## src/rtl/por_pkg.sv

```systemverilog
// Shared types and sizes for the POR trip-level scan sequencer.
// No logic; constants only.
// No flow control; consumed by por_trip_scan and its sub-blocks.
package por_pkg;

    localparam int TRIP_W         = 3;
    localparam int NUM_TRIP_CODES = 8;
    localparam int LEVEL_W        = 4;
    localparam int SETTLE_W       = 10;

    typedef enum logic [2:0] {
        IDLE,
        APPLY,
        SETTLE,
        SAMPLE,
        FINISH
    } por_scan_state_e;

endpackage

```

## src/rtl/por_sync2.sv

```systemverilog
// Two-flop synchronizer for a single asynchronous level into the local clock.
// Latency: 2 clock edges from input change to output change.
// No backpressure; samples every cycle.
module por_sync2 (
    input  logic i_clk,
    input  logic i_rst,
    input  logic i_d,
    output logic o_q
);

    logic r_meta;
    logic r_sync;

    // Two back-to-back flops; both clear to 0 on reset.
    always_ff @(posedge i_clk or posedge i_rst) begin
        if (i_rst) begin
            r_meta <= 1'b0;
            r_sync <= 1'b0;
        end else begin
            r_meta <= i_d;
            r_sync <= r_meta;
        end
    end

    assign o_q = r_sync;

endmodule

```

## src/rtl/por_trip_scan.sv

```systemverilog
// Steps the POR trip code 0..7, samples the comparator at each, reports passing level.
// Latency: start at cycle 0 -> done at cycle 8*(SETTLE_CYCLES+2)+1.
// No backpressure: start while busy is dropped; abort returns to IDLE next cycle.
// Optional: define POR_TRIP_SCAN_PERIODIC_EN for automatic re-scan every PERIOD_CYCLES idle cycles.
module por_trip_scan
    import por_pkg::*;
#(
    parameter int SETTLE_CYCLES = 64,
    parameter int PERIOD_CYCLES = 65536
) (
    input  logic               osc_ck,
    input  logic               rst,
    input  logic               start,
    input  logic               abort,
    input  logic [TRIP_W-1:0]  otrip_cfg,
    input  logic               pwup_filt,
    output logic [TRIP_W-1:0]  otrip_out,
    output logic               scan_active,
    output logic               busy,
    output logic               done,
    output logic [LEVEL_W-1:0] level,
    output logic               level_valid,
    output logic               nonmono_err
);

    localparam logic [SETTLE_W-1:0] SETTLE_LOAD = SETTLE_W'(SETTLE_CYCLES - 1);
    localparam logic [TRIP_W-1:0]   LAST_CODE   = TRIP_W'(NUM_TRIP_CODES - 1);

    // Elaboration guard on parameter ranges.
    if (SETTLE_CYCLES < 4 || SETTLE_CYCLES > 1023 || PERIOD_CYCLES < 2) begin : g_bad_cfg
        $error("por_trip_scan: parameter out of range");
    end

    por_scan_state_e     r_state, w_state_nxt;
    logic [TRIP_W-1:0]   r_code, w_code_nxt;
    logic [SETTLE_W-1:0] r_cnt, w_cnt_nxt;
    logic [LEVEL_W-1:0]  r_level_acc, w_level_acc_nxt;
    logic                r_first_fail, w_first_fail_nxt;
    logic                r_busy, w_busy_nxt;
    logic                r_scan_active, w_scan_active_nxt;
    logic                r_done, w_done_nxt;
    logic [LEVEL_W-1:0]  r_level, w_level_nxt;
    logic                r_level_valid, w_level_valid_nxt;
    logic                r_nonmono, w_nonmono_nxt;

    logic w_psync;
    logic w_start_any;

    por_sync2 u_psync (
        .i_clk (osc_ck),
        .i_rst (rst),
        .i_d   (pwup_filt),
        .o_q   (w_psync)
    );

`ifdef POR_TRIP_SCAN_PERIODIC_EN
    localparam int PW = (PERIOD_CYCLES > 2) ? $clog2(PERIOD_CYCLES) : 1;

    logic [PW-1:0] r_per_cnt;
    logic          w_per_wrap;

    assign w_per_wrap = (r_state == IDLE) && (r_per_cnt == PW'(PERIOD_CYCLES - 1));

    // Idle-time counter; held at 0 while scanning so it restarts after FINISH or abort.
    always_ff @(posedge osc_ck or posedge rst) begin
        if (rst) begin
            r_per_cnt <= '0;
        end else if (r_state != IDLE || start || w_per_wrap) begin
            r_per_cnt <= '0;
        end else begin
            r_per_cnt <= r_per_cnt + 1'b1;
        end
    end

    assign w_start_any = start | w_per_wrap;
`else
    assign w_start_any = start;
`endif

    // State and datapath registers.
    always_ff @(posedge osc_ck or posedge rst) begin
        if (rst) begin
            r_state       <= IDLE;
            r_code        <= '0;
            r_cnt         <= '0;
            r_level_acc   <= '0;
            r_first_fail  <= 1'b0;
            r_busy        <= 1'b0;
            r_scan_active <= 1'b0;
            r_done        <= 1'b0;
            r_level       <= '0;
            r_level_valid <= 1'b0;
            r_nonmono     <= 1'b0;
        end else begin
            r_state       <= w_state_nxt;
            r_code        <= w_code_nxt;
            r_cnt         <= w_cnt_nxt;
            r_level_acc   <= w_level_acc_nxt;
            r_first_fail  <= w_first_fail_nxt;
            r_busy        <= w_busy_nxt;
            r_scan_active <= w_scan_active_nxt;
            r_done        <= w_done_nxt;
            r_level       <= w_level_nxt;
            r_level_valid <= w_level_valid_nxt;
            r_nonmono     <= w_nonmono_nxt;
        end
    end

    // Next-state and next-value logic; abort outside IDLE overrides all scan progress.
    always_comb begin
        w_state_nxt       = r_state;
        w_code_nxt        = r_code;
        w_cnt_nxt         = r_cnt;
        w_level_acc_nxt   = r_level_acc;
        w_first_fail_nxt  = r_first_fail;
        w_busy_nxt        = r_busy;
        w_scan_active_nxt = r_scan_active;
        w_done_nxt        = 1'b0;
        w_level_nxt       = r_level;
        w_level_valid_nxt = r_level_valid;
        w_nonmono_nxt     = r_nonmono;

        if (r_state != IDLE && abort) begin
            w_state_nxt       = IDLE;
            w_busy_nxt        = 1'b0;
            w_scan_active_nxt = 1'b0;
        end else begin
            case (r_state)
                IDLE: begin
                    if (w_start_any && !abort) begin
                        w_state_nxt       = APPLY;
                        w_code_nxt        = '0;
                        w_level_acc_nxt   = '0;
                        w_first_fail_nxt  = 1'b0;
                        w_nonmono_nxt     = 1'b0;
                        w_busy_nxt        = 1'b1;
                        w_scan_active_nxt = 1'b1;
                    end
                end
                APPLY: begin
                    w_cnt_nxt   = SETTLE_LOAD;
                    w_state_nxt = SETTLE;
                end
                SETTLE: begin
                    if (r_cnt == '0) begin
                        w_state_nxt = SAMPLE;
                    end else begin
                        w_cnt_nxt = r_cnt - 1'b1;
                    end
                end
                SAMPLE: begin
                    if (w_psync && !r_first_fail) begin
                        w_level_acc_nxt = {1'b0, r_code} + 1'b1;
                    end
                    if (!w_psync) begin
                        w_first_fail_nxt = 1'b1;
                    end
                    if (w_psync && r_first_fail) begin
                        w_nonmono_nxt = 1'b1;
                    end
                    if (r_code == LAST_CODE) begin
                        w_state_nxt = FINISH;
                    end else begin
                        w_code_nxt  = r_code + 1'b1;
                        w_state_nxt = APPLY;
                    end
                end
                FINISH: begin
                    w_level_nxt       = r_level_acc;
                    w_level_valid_nxt = 1'b1;
                    w_done_nxt        = 1'b1;
                    w_busy_nxt        = 1'b0;
                    w_scan_active_nxt = 1'b0;
                    w_state_nxt       = IDLE;
                end
                default: begin
                    w_state_nxt       = IDLE;
                    w_busy_nxt        = 1'b0;
                    w_scan_active_nxt = 1'b0;
                end
            endcase
        end
    end

    // The functional code reaches the analog block whenever the scan does not own it,
    // including during reset.
    assign otrip_out   = r_scan_active ? r_code : otrip_cfg;
    assign scan_active = r_scan_active;
    assign busy        = r_busy;
    assign done        = r_done;
    assign level       = r_level;
    assign level_valid = r_level_valid;
    assign nonmono_err = r_nonmono;

endmodule

```

## config.mk

```make
export PLATFORM = asap7
export DESIGN_NAME = por_trip_scan
export DESIGN_NICKNAME = d
export VERILOG_FILES = /design/src/rtl/por_pkg.sv /design/src/rtl/por_sync2.sv /design/src/rtl/por_trip_scan.sv
export SDC_FILE = /design/constraint.sdc
export NUM_CORES = 1
export LEC_CHECK = 0
export ABC_CLOCK_PERIOD_IN_PS = 360
export BUFFER_PORTS_ARGS = -buffer_cell BUFx2_ASAP7_75t_R
export CORE_UTILIZATION = 40
export CORNER = TC
export CTS_CLUSTER_DIAMETER = 25
export DETAILED_ROUTE_END_ITERATION = 8
export GPL_ROUTABILITY_DRIVEN = 0
export GPL_TIMING_DRIVEN = 0
export PLACE_DENSITY = 0.67
export SLEW_MARGIN = 0
export SYNTH_ARGS = -nofsm -noshare
export SYNTH_HDL_FRONTEND = slang
export SYNTH_SLANG_ARGS = --single-unit
```

## constraint.sdc

```tcl
# times in ps, capacitances in fF
create_clock -name osc_ck -period 360 [get_ports osc_ck]
set_input_delay 108 -clock osc_ck [delete_from_list [all_inputs] [get_ports osc_ck]]
set_output_delay 108 -clock osc_ck [all_outputs]
set_load 2 [all_outputs]
```

Word level (Yosys, flattened, before mapping)
Index checks and enable logic that the tools add are counted.

storage, ports and cells
  flip-flop bits (word level) = 31
  input bits = 8
  output and inout bits = 12
  logic and storage cells = 74

cells by class
  add/subtract/negate cells = 3
  equal/unequal tests = 14
  mux-type cells = 24
  bitwise gates (word level) = 1
  reduce and logical (&&, ||, !) cells = 20

operator list
  operator               count
  $mux 3                 7
  $pmux 10 s2            1
  $reduce_and 4->1       4
  $ne 2x2->1 const B     6
  $pmux 3 s4             1
  $logic_not 10->1       1
  $mux 10                1
  $sub 10x1->10 const B  1
  $mux 4                 2
  $pmux 4 s2             1
  $mux 1                 7
  $eq 3x2->1 const B     2
  $eq 3x3->1 const B     2
  $ne 3x3->1 const B     2
  $pmux 1 s2             3
  $pmux 3 s2             1
  $reduce_and 2->1       3
  $add 3x1->4 const B    1
  $logic_and 1x1->1      4
  $reduce_bool 2->1      2
  $add 3x1->3 const B    1
  $eq 3x1->1 const B     1
  $logic_not 3->1        1
  $reduce_and 3->1       1
  5 further kinds        6

Depth between registers and ports, before layout
Gate-level depths: netlist (run 1).

  word-level depth = 5
  gate-level depth with buffers = 7
  mapped depth without buffers = 5

By module
From an unflattened synthesis (run 1), not the netlist that was laid out.

second synthesis, totals
  cell total of the unflattened synthesis = 175
  area total of the unflattened synthesis = 25.048 µm²

by module, submodules not included
  module         times used  cells an instance  area each (µm²)  seq. area each (µm²)
  por_trip_scan  1           169                24.028           10.993
  por_sync2      1           6                  1.021            0.758

Least setup slack after synthesis (run 1)
No wires, ideal clock.

  kind = input -> register
  start point = input port abort
  end point = register r_cnt[2]
  setup time = 27.6 ps
  arrival = 236.9 ps
  required time = 332.4 ps
  slack = 95.5 ps
  stages = 5
  buffers on the path = 2
  cell sequence = BUFx2 -> OR3x1 -> BUFx3 -> AO221x1 -> AOI22x1

between the ends
  cells in the longest elaborated chain, start to end = 3

RTL lines
  element                     RTL line              text
  start: declaration          por_trip_scan.sv:14   input logic abort,
  $logic_and 1x1->1           por_trip_scan.sv:123  if (r_state != IDLE && abort) begin
  $not 1->1 (no line)         n/a
  $reduce_and 3->1 (no line)  n/a
  end signal: assignment      por_trip_scan.sv:97   r_cnt <= w_cnt_nxt;
  end: declaration            por_trip_scan.sv:36   logic [SETTLE_W-1:0] r_cnt, w_cnt_nxt;

Every way passes these cells.
A chain may end at the register's enable or synchronous reset.

Final worst setup path (run 1)
  start point = register r_scan_active, in the netlist scan_active
  end point = output port otrip_out[0]

between the ends
  cells in the longest elaborated chain, start to end = 1

RTL lines
  element                   RTL line              text
  start: declaration        por_trip_scan.sv:40   logic r_scan_active, w_scan_active_nxt;
  start signal: assignment  por_trip_scan.sv:101  r_scan_active <= w_scan_active_nxt;
  $mux 3                    por_trip_scan.sv:187  assign otrip_out = r_scan_active ? r_code : otrip_cfg;
  end: declaration          por_trip_scan.sv:17   output logic [TRIP_W-1:0] otrip_out,

Every way passes these cells.

==> qor.yml, run 1 <==
synth:
  ys_seq_elements: 31
  synth_area_per_cell_um2: 0.1442
  yosysTopAreaCell: "DFFASRHQNx1"
  synthTopCellsByArea: "DFFASRHQNx1, OA21x2, INVx1"
  yosysSeqAreaShare: 0.4683
  synth_area_um2: 25.09
  synth_ff_type: "DFFASRHQNx1"
  yosysTopAreaCellShare: 0.4683
  yosys_warnings: 1
  synth-async-reset-ratio: 1.000
  synthCells: 174
  ys_types: 36
cells_and_area:
  nets: 237
  final_cell_mix: "DFFASRHQNx1, TIEHIx1, BUFx2"
  fin_util: 0.4896
  area_growth_pct: 20.45
  drive_above_1_share: 0.3000
  diodes: 0
  design_area_um2: 30.22
  multi_input_area_um2: 11.08
  regArea_um2: 11.75
  fin_cells: 288
  nFillCells: 346
floorplan:
  rows: 29
  dieArea_um2: 98.41
  core_um2: 61.73
  die_h_um: 9.920
  ios: 20
  die_w_um: 9.920
  initial_core_util: 0.4065
timing:
  fin_crit_sh: 0.8753
  holdWs_ps: 46.06
  finalSetupTns_ps: 0
  worst_slew_pin_slew_ps: 262.7
  fin_skew_ps: 5.668
  slew_violations: 0
  hold_viol: 0
  max_freq_mhz: 3173
  setup_violations: 0
  relSlewSlack: 0.1792
  rsz0062_at_grt: "false"
  layout_setup_ws_ps: 44.89
  period_needed_ps: 315.1
critical_path:
  crit_family: "flip-flops"
  start_kind: "flop"
  crit_chain: "INVx1, AO21x1, BUFx2"
  arrival_ps: 207
  endpoint_kind: "primary output"
  crit_required_ps: 252
  crit_fanout: 6
  r2r-start: "r_cnt[1]"
  slowest_delay_ps: 78
  rrSetupSlack_ps: 91
  crit_type: "reg2out"
  cp-startpoint: "scan_active"
  crit_slowest_cell: "DFFASRHQNx1"
  cp_num_buf_inv: 2
global_routing:
  m3_usage: 0.1102
  grt_use_m4: 0.01985
  use_m2: 0.1226
  grt_util_all_layers: 0.05517
  top_usage_layer: "M2"
  grt_max_degree: 32
  grt_pass1_wl_um: 704
  grt_overflow: 0
  grt_pass1_vias: 1614
clock_tree:
  cts_buffer_depth: 2
  clk_latency_ps: 52
  postCtsHoldBufs: 0
  clk_pin_slew_ps: 29
  htree_levels: 2
  cts_resized: 0
  cts.sink_count: 31
  cts_root_buffer: "BUFx2"
  cts_setup_buffers: 0
  numCtsBuffers: 5
  tritoncts: "built"
drt:
  routed_wl_um: 421
  route.vias.total: 1739
  ant_nets: 0
  wl_per_cell_um: 1.462
  routed_via_density: 6.038
  drtPass1Iterations: 3
  drc: 0
  drt_iter0_markers: 55
power_and_ir_drop:
  power.density_nw_per_um2: 10470
  leakagePower_nw: 20.72
  ir_worst_vdd_mv: 1.912
  p_total_mw: 0.3163
placement:
  pre_cts_ws_ps: 67.60
  dp.cells: 280
  port_buffers: 18
  placed_area_um2: 29.41
  dp_hpwl_um: 315.2
status:
  status: "completed"
hold_path:
  hp-class: "reg2reg"
  hp-start: "u_psync.r_meta"
flow_run:
  max_cap_viol_count: 0
## cell usage after synthesis (2+ instances only)
master	count
AND2x2	7
AND3x1	5
AND4x1	3
AND4x2	4
AO21x1	11
AO221x1	3
AO32x1	2
AOI21x1	5
AOI22x1	3
BUFx2	4
BUFx3	3
BUFx4f	2
DFFASRHQNx1	31
INVx1	25
INVx2	2
NAND2x1	9
NAND3x1	2
NOR2x1	7
OA211x2	3
OA21x2	11
OAI21x1	5
OR3x1	9
OR4x1	4
OR5x1	2
## cell type report
class | count | share of cell area
buffer | 10 | 0.03087
clock buffer | 7 | 0.02460
clock inverter | 1 | 0.002412
inverter | 28 | 0.04245
multi-input combinational | 104 | 0.3666
sequential | 31 | 0.3888
tap | 58 | 0.05596
tie | 31 | 0.04486
timing repair buffer | 18 | 0.04342
## path summary, 6_finish.rpt
check | endpoint | cells past startpoint
min in group asynchronous | r_cnt[2] | 2
max in group asynchronous | r_cnt[7] | 2
hold reg to reg | u_psync.o_q | 1
setup reg to reg | r_state[0] | 5
hold / removal | u_psync.o_q | 1
setup / recovery | otrip_out[0] | 3
## routing by layer
layer,vias to the layer above,wire [um]
M4,14,26
M2,994,172
M1,677,-
M5,0,13
M7,-,0
M6,0,0
M3,54,209
## report_power, final
part	leakage (nW)	switching, mW	total (mW)	internal, mW
Combinational	14.5	0.0626	0.121	0.0583
Clock	0.964	0.0359	0.0720	0.0361
Sequential	5.25	0.0177	0.124	0.106
Total	20.7	0.116	0.316	0.200
## registers in the layout, indices dropped and copies added, names as in the netlist
name / cells
level: 4
done: 1
level_valid: 1
r_cnt: 10
r_state: 3
r_code: 3
u_psync.r_meta: 1
nonmono_err: 1
u_psync.o_q: 1
r_level_acc: 4
scan_active: 1
r_first_fail: 1
## logic make-up (layout without fill, tap and decap cells)
family | Yosys count | in the layout | share of synthesized area
buf+inv | 38 | 64 | 0.08832
compound gates | 48 | 48 | 0.2220
simple gates | 54 | 54 | 0.2063
other cells | 1 | 31 | 0.001743
flops | 31 | 31 | 0.4683
xor+xnor | 2 | 2 | 0.01336
Note: power is estimated with default switching activity, not from simulation.
==> run 2: changes to the inputs <==
--- a/config.mk
+++ b/config.mk
@@ -6,14 +6,14 @@
 export NUM_CORES = 1
 export LEC_CHECK = 0
 export ABC_CLOCK_PERIOD_IN_PS = 360
-export BUFFER_PORTS_ARGS = -buffer_cell BUFx2_ASAP7_75t_R
 export CORE_UTILIZATION = 40
 export CORNER = TC
 export CTS_CLUSTER_DIAMETER = 25
 export DETAILED_ROUTE_END_ITERATION = 8
+export DONT_BUFFER_PORTS = 1
 export GPL_ROUTABILITY_DRIVEN = 0
 export GPL_TIMING_DRIVEN = 0
-export PLACE_DENSITY = 0.67
+export PLACE_DENSITY = 0.64
 export SLEW_MARGIN = 0
 export SYNTH_ARGS = -nofsm -noshare
 export SYNTH_HDL_FRONTEND = slang
==> run 2 against run 1 <==
  * Via count fell by 3.1%
  * Sequential power barely moved
  * Non-clock buffer count fell by 18
  * Global-route usage barely moved
  * Sequential share of layout area rose by 1.9 points
  * Hold slack got worse by 11 ps
  * Clock skew rose by 0.40 ps
  * Combinational power fell by 9%
  * Critical endpoint unchanged
  * Wire length fell by 2.1%
==> qor.yml, run 2 (synthesis results as in run 1) <==
status:
  status: "completed"
hold_path:
  hp-class: "in2reg"
critical_path:
  slowest_delay_ps: 78
  crit_family: "flip-flops"
  endpoint_kind: "primary output"
  start_kind: "flop"
  crit_required_ps: 252
  crit_slowest_cell: "DFFASRHQNx1"
  arrival_ps: 203
  crit_chain: "INVx1, AO21x1"
  crit_fanout: 6
  crit_type: "reg2out"
  cp_num_buf_inv: 1
clock_tree:
  clk_latency_ps: 53
  cts_buffer_depth: 2
  postCtsHoldBufs: 0
  cts_resized: 0
  clk_pin_slew_ps: 32
  htree_levels: 2
  cts_root_buffer: "BUFx2"
  tritoncts: "built"
  cts_setup_buffers: 0
  cts.sink_count: 31
  numCtsBuffers: 5
cells_and_area:
  nFillCells: 337
  final_cell_mix: "DFFASRHQNx1, TIEHIx1, INVx1"
  drive_above_1_share: 0.2406
  area_growth_pct: 14.93
  fin_cells: 270
  diodes: 0
  multi_input_area_um2: 11.08
  top_register: "r_cnt"
  fin_util: 0.4672
  nets: 219
  regArea_um2: 11.75
  largest_register_ffs: 10
placement:
  pre_cts_ws_ps: 86.74
  dp.cells: 262
  port_buffers: 0
  dp_hpwl_um: 303.2
drt:
  drtPass1Iterations: 3
  wl_m3_um: 194
  routed_wl_um: 412
  drt_iter0_markers: 32
  route.vias.total: 1685
  wl_m4_um: 32
  ant_nets: 0
  drt-m2-wl_um: 170
  drc: 0
  routed_via_density: 6.241
  wl_per_cell_um: 1.526
timing:
  setup_violations: 0
  worst_slew_pin_slew_ps: 263.6
  finalSetupTns_ps: 0
  period_needed_ps: 310.9
  slew_violations: 0
  fin_skew_ps: 6.068
  holdWs_ps: 35.06
  hold_viol: 0
  rsz0062_at_grt: "false"
  relSlewSlack: 0.1764
  max_freq_mhz: 3216
  layout_setup_ws_ps: 49.10
  fin_crit_sh: 0.8636
floorplan:
  rows: 29
  initial_core_util: 0.4065
  die_h_um: 9.920
  die_w_um: 9.920
  dieArea_um2: 98.41
  core_um2: 61.73
  ios: 20
flow_run:
  max_cap_viol_count: 0
global_routing:
  grt_pass1_vias: 1504
  grt_max_degree: 32
  grt_util_all_layers: 0.05515
  grt_pass1_wl_um: 705
  grt_overflow: 0
power_and_ir_drop:
  ir_worst_vdd_mv: 1.983
  leakagePower_nw: 19.14
  power.density_nw_per_um2: 10390
-- run 2: final timing paths --
path	slack, ps	cells after the start	end	from
setup / recovery	49	2	otrip_out[0]	scan_active
setup reg to reg	90	5	r_state[0]	r_cnt[1]
hold reg to reg	45	1	u_psync.o_q	u_psync.r_meta
hold / removal	35	0	u_psync.r_meta	pwup_filt
min in group asynchronous	102	1	level_valid	rst
max in group asynchronous	214	1	r_cnt[5]	rst
-- run 2: metal layers --
layer	share of wire	track usage
M2	0.41	0.1277
M3	0.47	0.1022
M4	0.078	0.01820
M5	0.039	0.02330
M6	0	0
M7	0	0
-- run 2: area by class of cell --
| cell class | instances | share of cell area |
|---|---|---|
| tie cells | 31 | 0.04702 |
| clock inverters | 2 | 0.006067 |
| inverters | 28 | 0.04449 |
| well taps | 58 | 0.05865 |
| plain buffers | 10 | 0.03236 |
| flip-flops and latches | 31 | 0.4075 |
| multi-input cells | 104 | 0.3842 |
| clock buffers | 6 | 0.01972 |
-- run 2: where the power goes --
group          switching, mW  internal, mW  total [mW]
sequential            0.0172         0.106       0.123
combinational         0.0596        0.0502       0.110
clock                 0.0385        0.0284      0.0669
total                  0.115         0.184       0.300
-- run 2: stage by stage --
step	power (mW)	area, um^2
finish	0.2997	28.84
detailed placement	0.2359	28.10
floorplan	0.2252	26.40
global placement	0.2352	28.10
global route	0.3126	28.84
CTS	0.3023	28.84
-- run 2: worst reg2reg max path: cells and delay by family, from the launching register on --
| family | cells | stage delay (ps) |
|---|---|---|
| buffers and inverters | 1 | 23 |
| flip-flops | 1 | 81 |
| AND/OR/NAND/NOR | 4 | 148 |
==> run 3: changes to the inputs <==
--- a/config.mk
+++ b/config.mk
@@ -6,8 +6,10 @@
 export NUM_CORES = 1
 export LEC_CHECK = 0
 export ABC_CLOCK_PERIOD_IN_PS = 360
+export CORE_ASPECT_RATIO = 0.8
 export CORE_UTILIZATION = 40
 export CORNER = TC
+export CTS_BUF_LIST = BUFx8_ASAP7_75t_R BUFx16f_ASAP7_75t_R
 export CTS_CLUSTER_DIAMETER = 25
 export DETAILED_ROUTE_END_ITERATION = 8
 export DONT_BUFFER_PORTS = 1
==> run 3 against run 2 <==
  * Setup slack better by 9.0 ps
  * Clock skew shrank 4.1 ps
  * Critical path depth stayed put
  * Wire length increased by 1.9%
  * Clock power rose by 39%
  * Utilization up 2.0 points
  * Sequential share of layout area down 0.18 points
  * Fmax increased by 3.0%
  * Hold slack gained 12 ps
  * First-iteration DRC count increased by 38%
  * Sequential power about the same
  * Critical endpoint unchanged
==> qor.yml, run 3 (synthesis results as in run 1) <==
status:
  status: "completed"
clock_tree:
  cts.sink_count: 31
  clk_latency_ps: 47
  tritoncts: "built"
  cts_resized: 0
  clk_pin_slew_ps: 14
  cts_buffer_depth: 2
  postCtsHoldBufs: 0
  cts_root_buffer: "BUFx8"
  cts_setup_buffers: 0
  htree_levels: 2
  numCtsBuffers: 5
placement:
  dp_hpwl_um: 308.6
  port_buffers: 0
  dp.cells: 254
drt:
  routed_wl_um: 420
  route.vias.total: 1659
  drtPass1Iterations: 4
  wl_m4_um: 33
  drc: 0
  drt_iter0_markers: 44
  drt-m2-wl_um: 199
  routed_via_density: 6.356
  wl_per_cell_um: 1.609
  wl_m3_um: 177
  ant_nets: 0
timing:
  setup_violations: 0
  fin_crit_sh: 0.8387
  hold_viol: 0
  fin_skew_ps: 1.941
  finalSetupTns_ps: 0
  relSlewSlack: 0.1562
  worst_slew_pin_slew_ps: 270.0
  slew_violations: 0
  rsz0062_at_grt: "false"
  period_needed_ps: 301.9
  max_freq_mhz: 3312
floorplan:
  core_um2: 59.41
  dieArea_um2: 98.61
  ios: 20
  initial_core_util: 0.4223
  rows: 25
  die_h_um: 9.084
  die_w_um: 10.86
global_routing:
  grt_util_all_layers: 0.05664
  grt_overflow: 0
  grt_pass1_vias: 1478
  grt_pass1_wl_um: 701
  grt_max_degree: 32
critical_path:
  cp_num_buf_inv: 1
  crit_family: "flip-flops"
  slowest_delay_ps: 74
  crit_type: "reg2out"
  crit_fanout: 6
  crit_required_ps: 252
  crit_chain: "INVx1, AO21x1"
  start_kind: "flop"
  endpoint_kind: "primary output"
  arrival_ps: 194
  crit_slowest_cell: "DFFASRHQNx1"
cells_and_area:
  top_register: "r_cnt"
  fin_cells: 261
  area_growth_pct: 15.46
  drive_above_1_share: 0.2370
  diodes: 0
  largest_register_ffs: 10
  nets: 219
  nFillCells: 320
  final_cell_mix: "DFFASRHQNx1, TIEHIx1, INVx1"
power_and_ir_drop:
  leakagePower_nw: 19.77
  p_total_mw: 0.3269
  ir_worst_vdd_mv: 2.483
  power.density_nw_per_um2: 11290
flow_run:
  max_cap_viol_count: 0
hold_path:
  hp-class: "in2reg"
## run 3: power breakdown
group / internal, mW / total, mW / leakage [nW] / switching [mW]
Combinational: 0.0503 / 0.110 / 13.0 / 0.0598
Clock: 0.0571 / 0.0928 / 1.48 / 0.0357
Sequential: 0.107 / 0.124 / 5.25 / 0.0172
## run 3: metrics by stage
stage                     setup slack, ps    util  hold WS [ps]  instance area, um^2
after floorplan                     95.55       -         46.63                26.40
after global placement              86.46  0.4690         47.39                27.86
after detailed placement            86.60  0.4690         47.78                27.86
after CTS                           55.66  0.4876         46.92                28.97
after global routing                50.85  0.4876         45.66                28.97
final                               58.06  0.4876         47.35                28.97
## run 3: worst paths after layout
kind,from,endpoint,slack [ps],depth (start not counted)
max in group asynchronous,rst,u_psync.o_q,204,1
min in group asynchronous,rst,r_cnt[1],113,1
min reg2reg,u_psync.r_meta,u_psync.o_q,47,1
max reg2reg,r_cnt[1],r_state[0],94,5
max,scan_active,otrip_out[0],58,2
min,pwup_filt,u_psync.r_meta,47,0
## run 3: metal layers
metal | global-route usage | part of all wire | vias to the layer above
M4 | 0.02202 | 0.079 | 9
M2 | 0.1426 | 0.47 | 932
M1 | - | - | 640
M5 | 0.01830 | 0.021 | 0
M6 | 0 | 0 | 0
M3 | 0.09458 | 0.42 | 78
M7 | 0 | 0 | -
## run 3: final cells by class
cell class / count / area, um^2 / area share
multi-input cells: 104 / 11.08 / 0.3825
inverters: 28 / 1.283 / 0.04429
clock buffers: 6 / 1.050 / 0.03624
flip-flops and latches: 31 / 11.75 / 0.4056
tie cells: 31 / 1.356 / 0.04680
plain buffers: 10 / 0.9331 / 0.03221
clock inverters: 1 / 0.05832 / 0.002013
well taps: 50 / 1.458 / 0.05033
## run 3: worst reg2reg max path, stage by stage (launching register included)
cell and delay, ps:
DFFASRHQNx1 77, AND4x1 42, BUFx6f 23, AND4x2 45, OR3x1 26, AND4x2 37
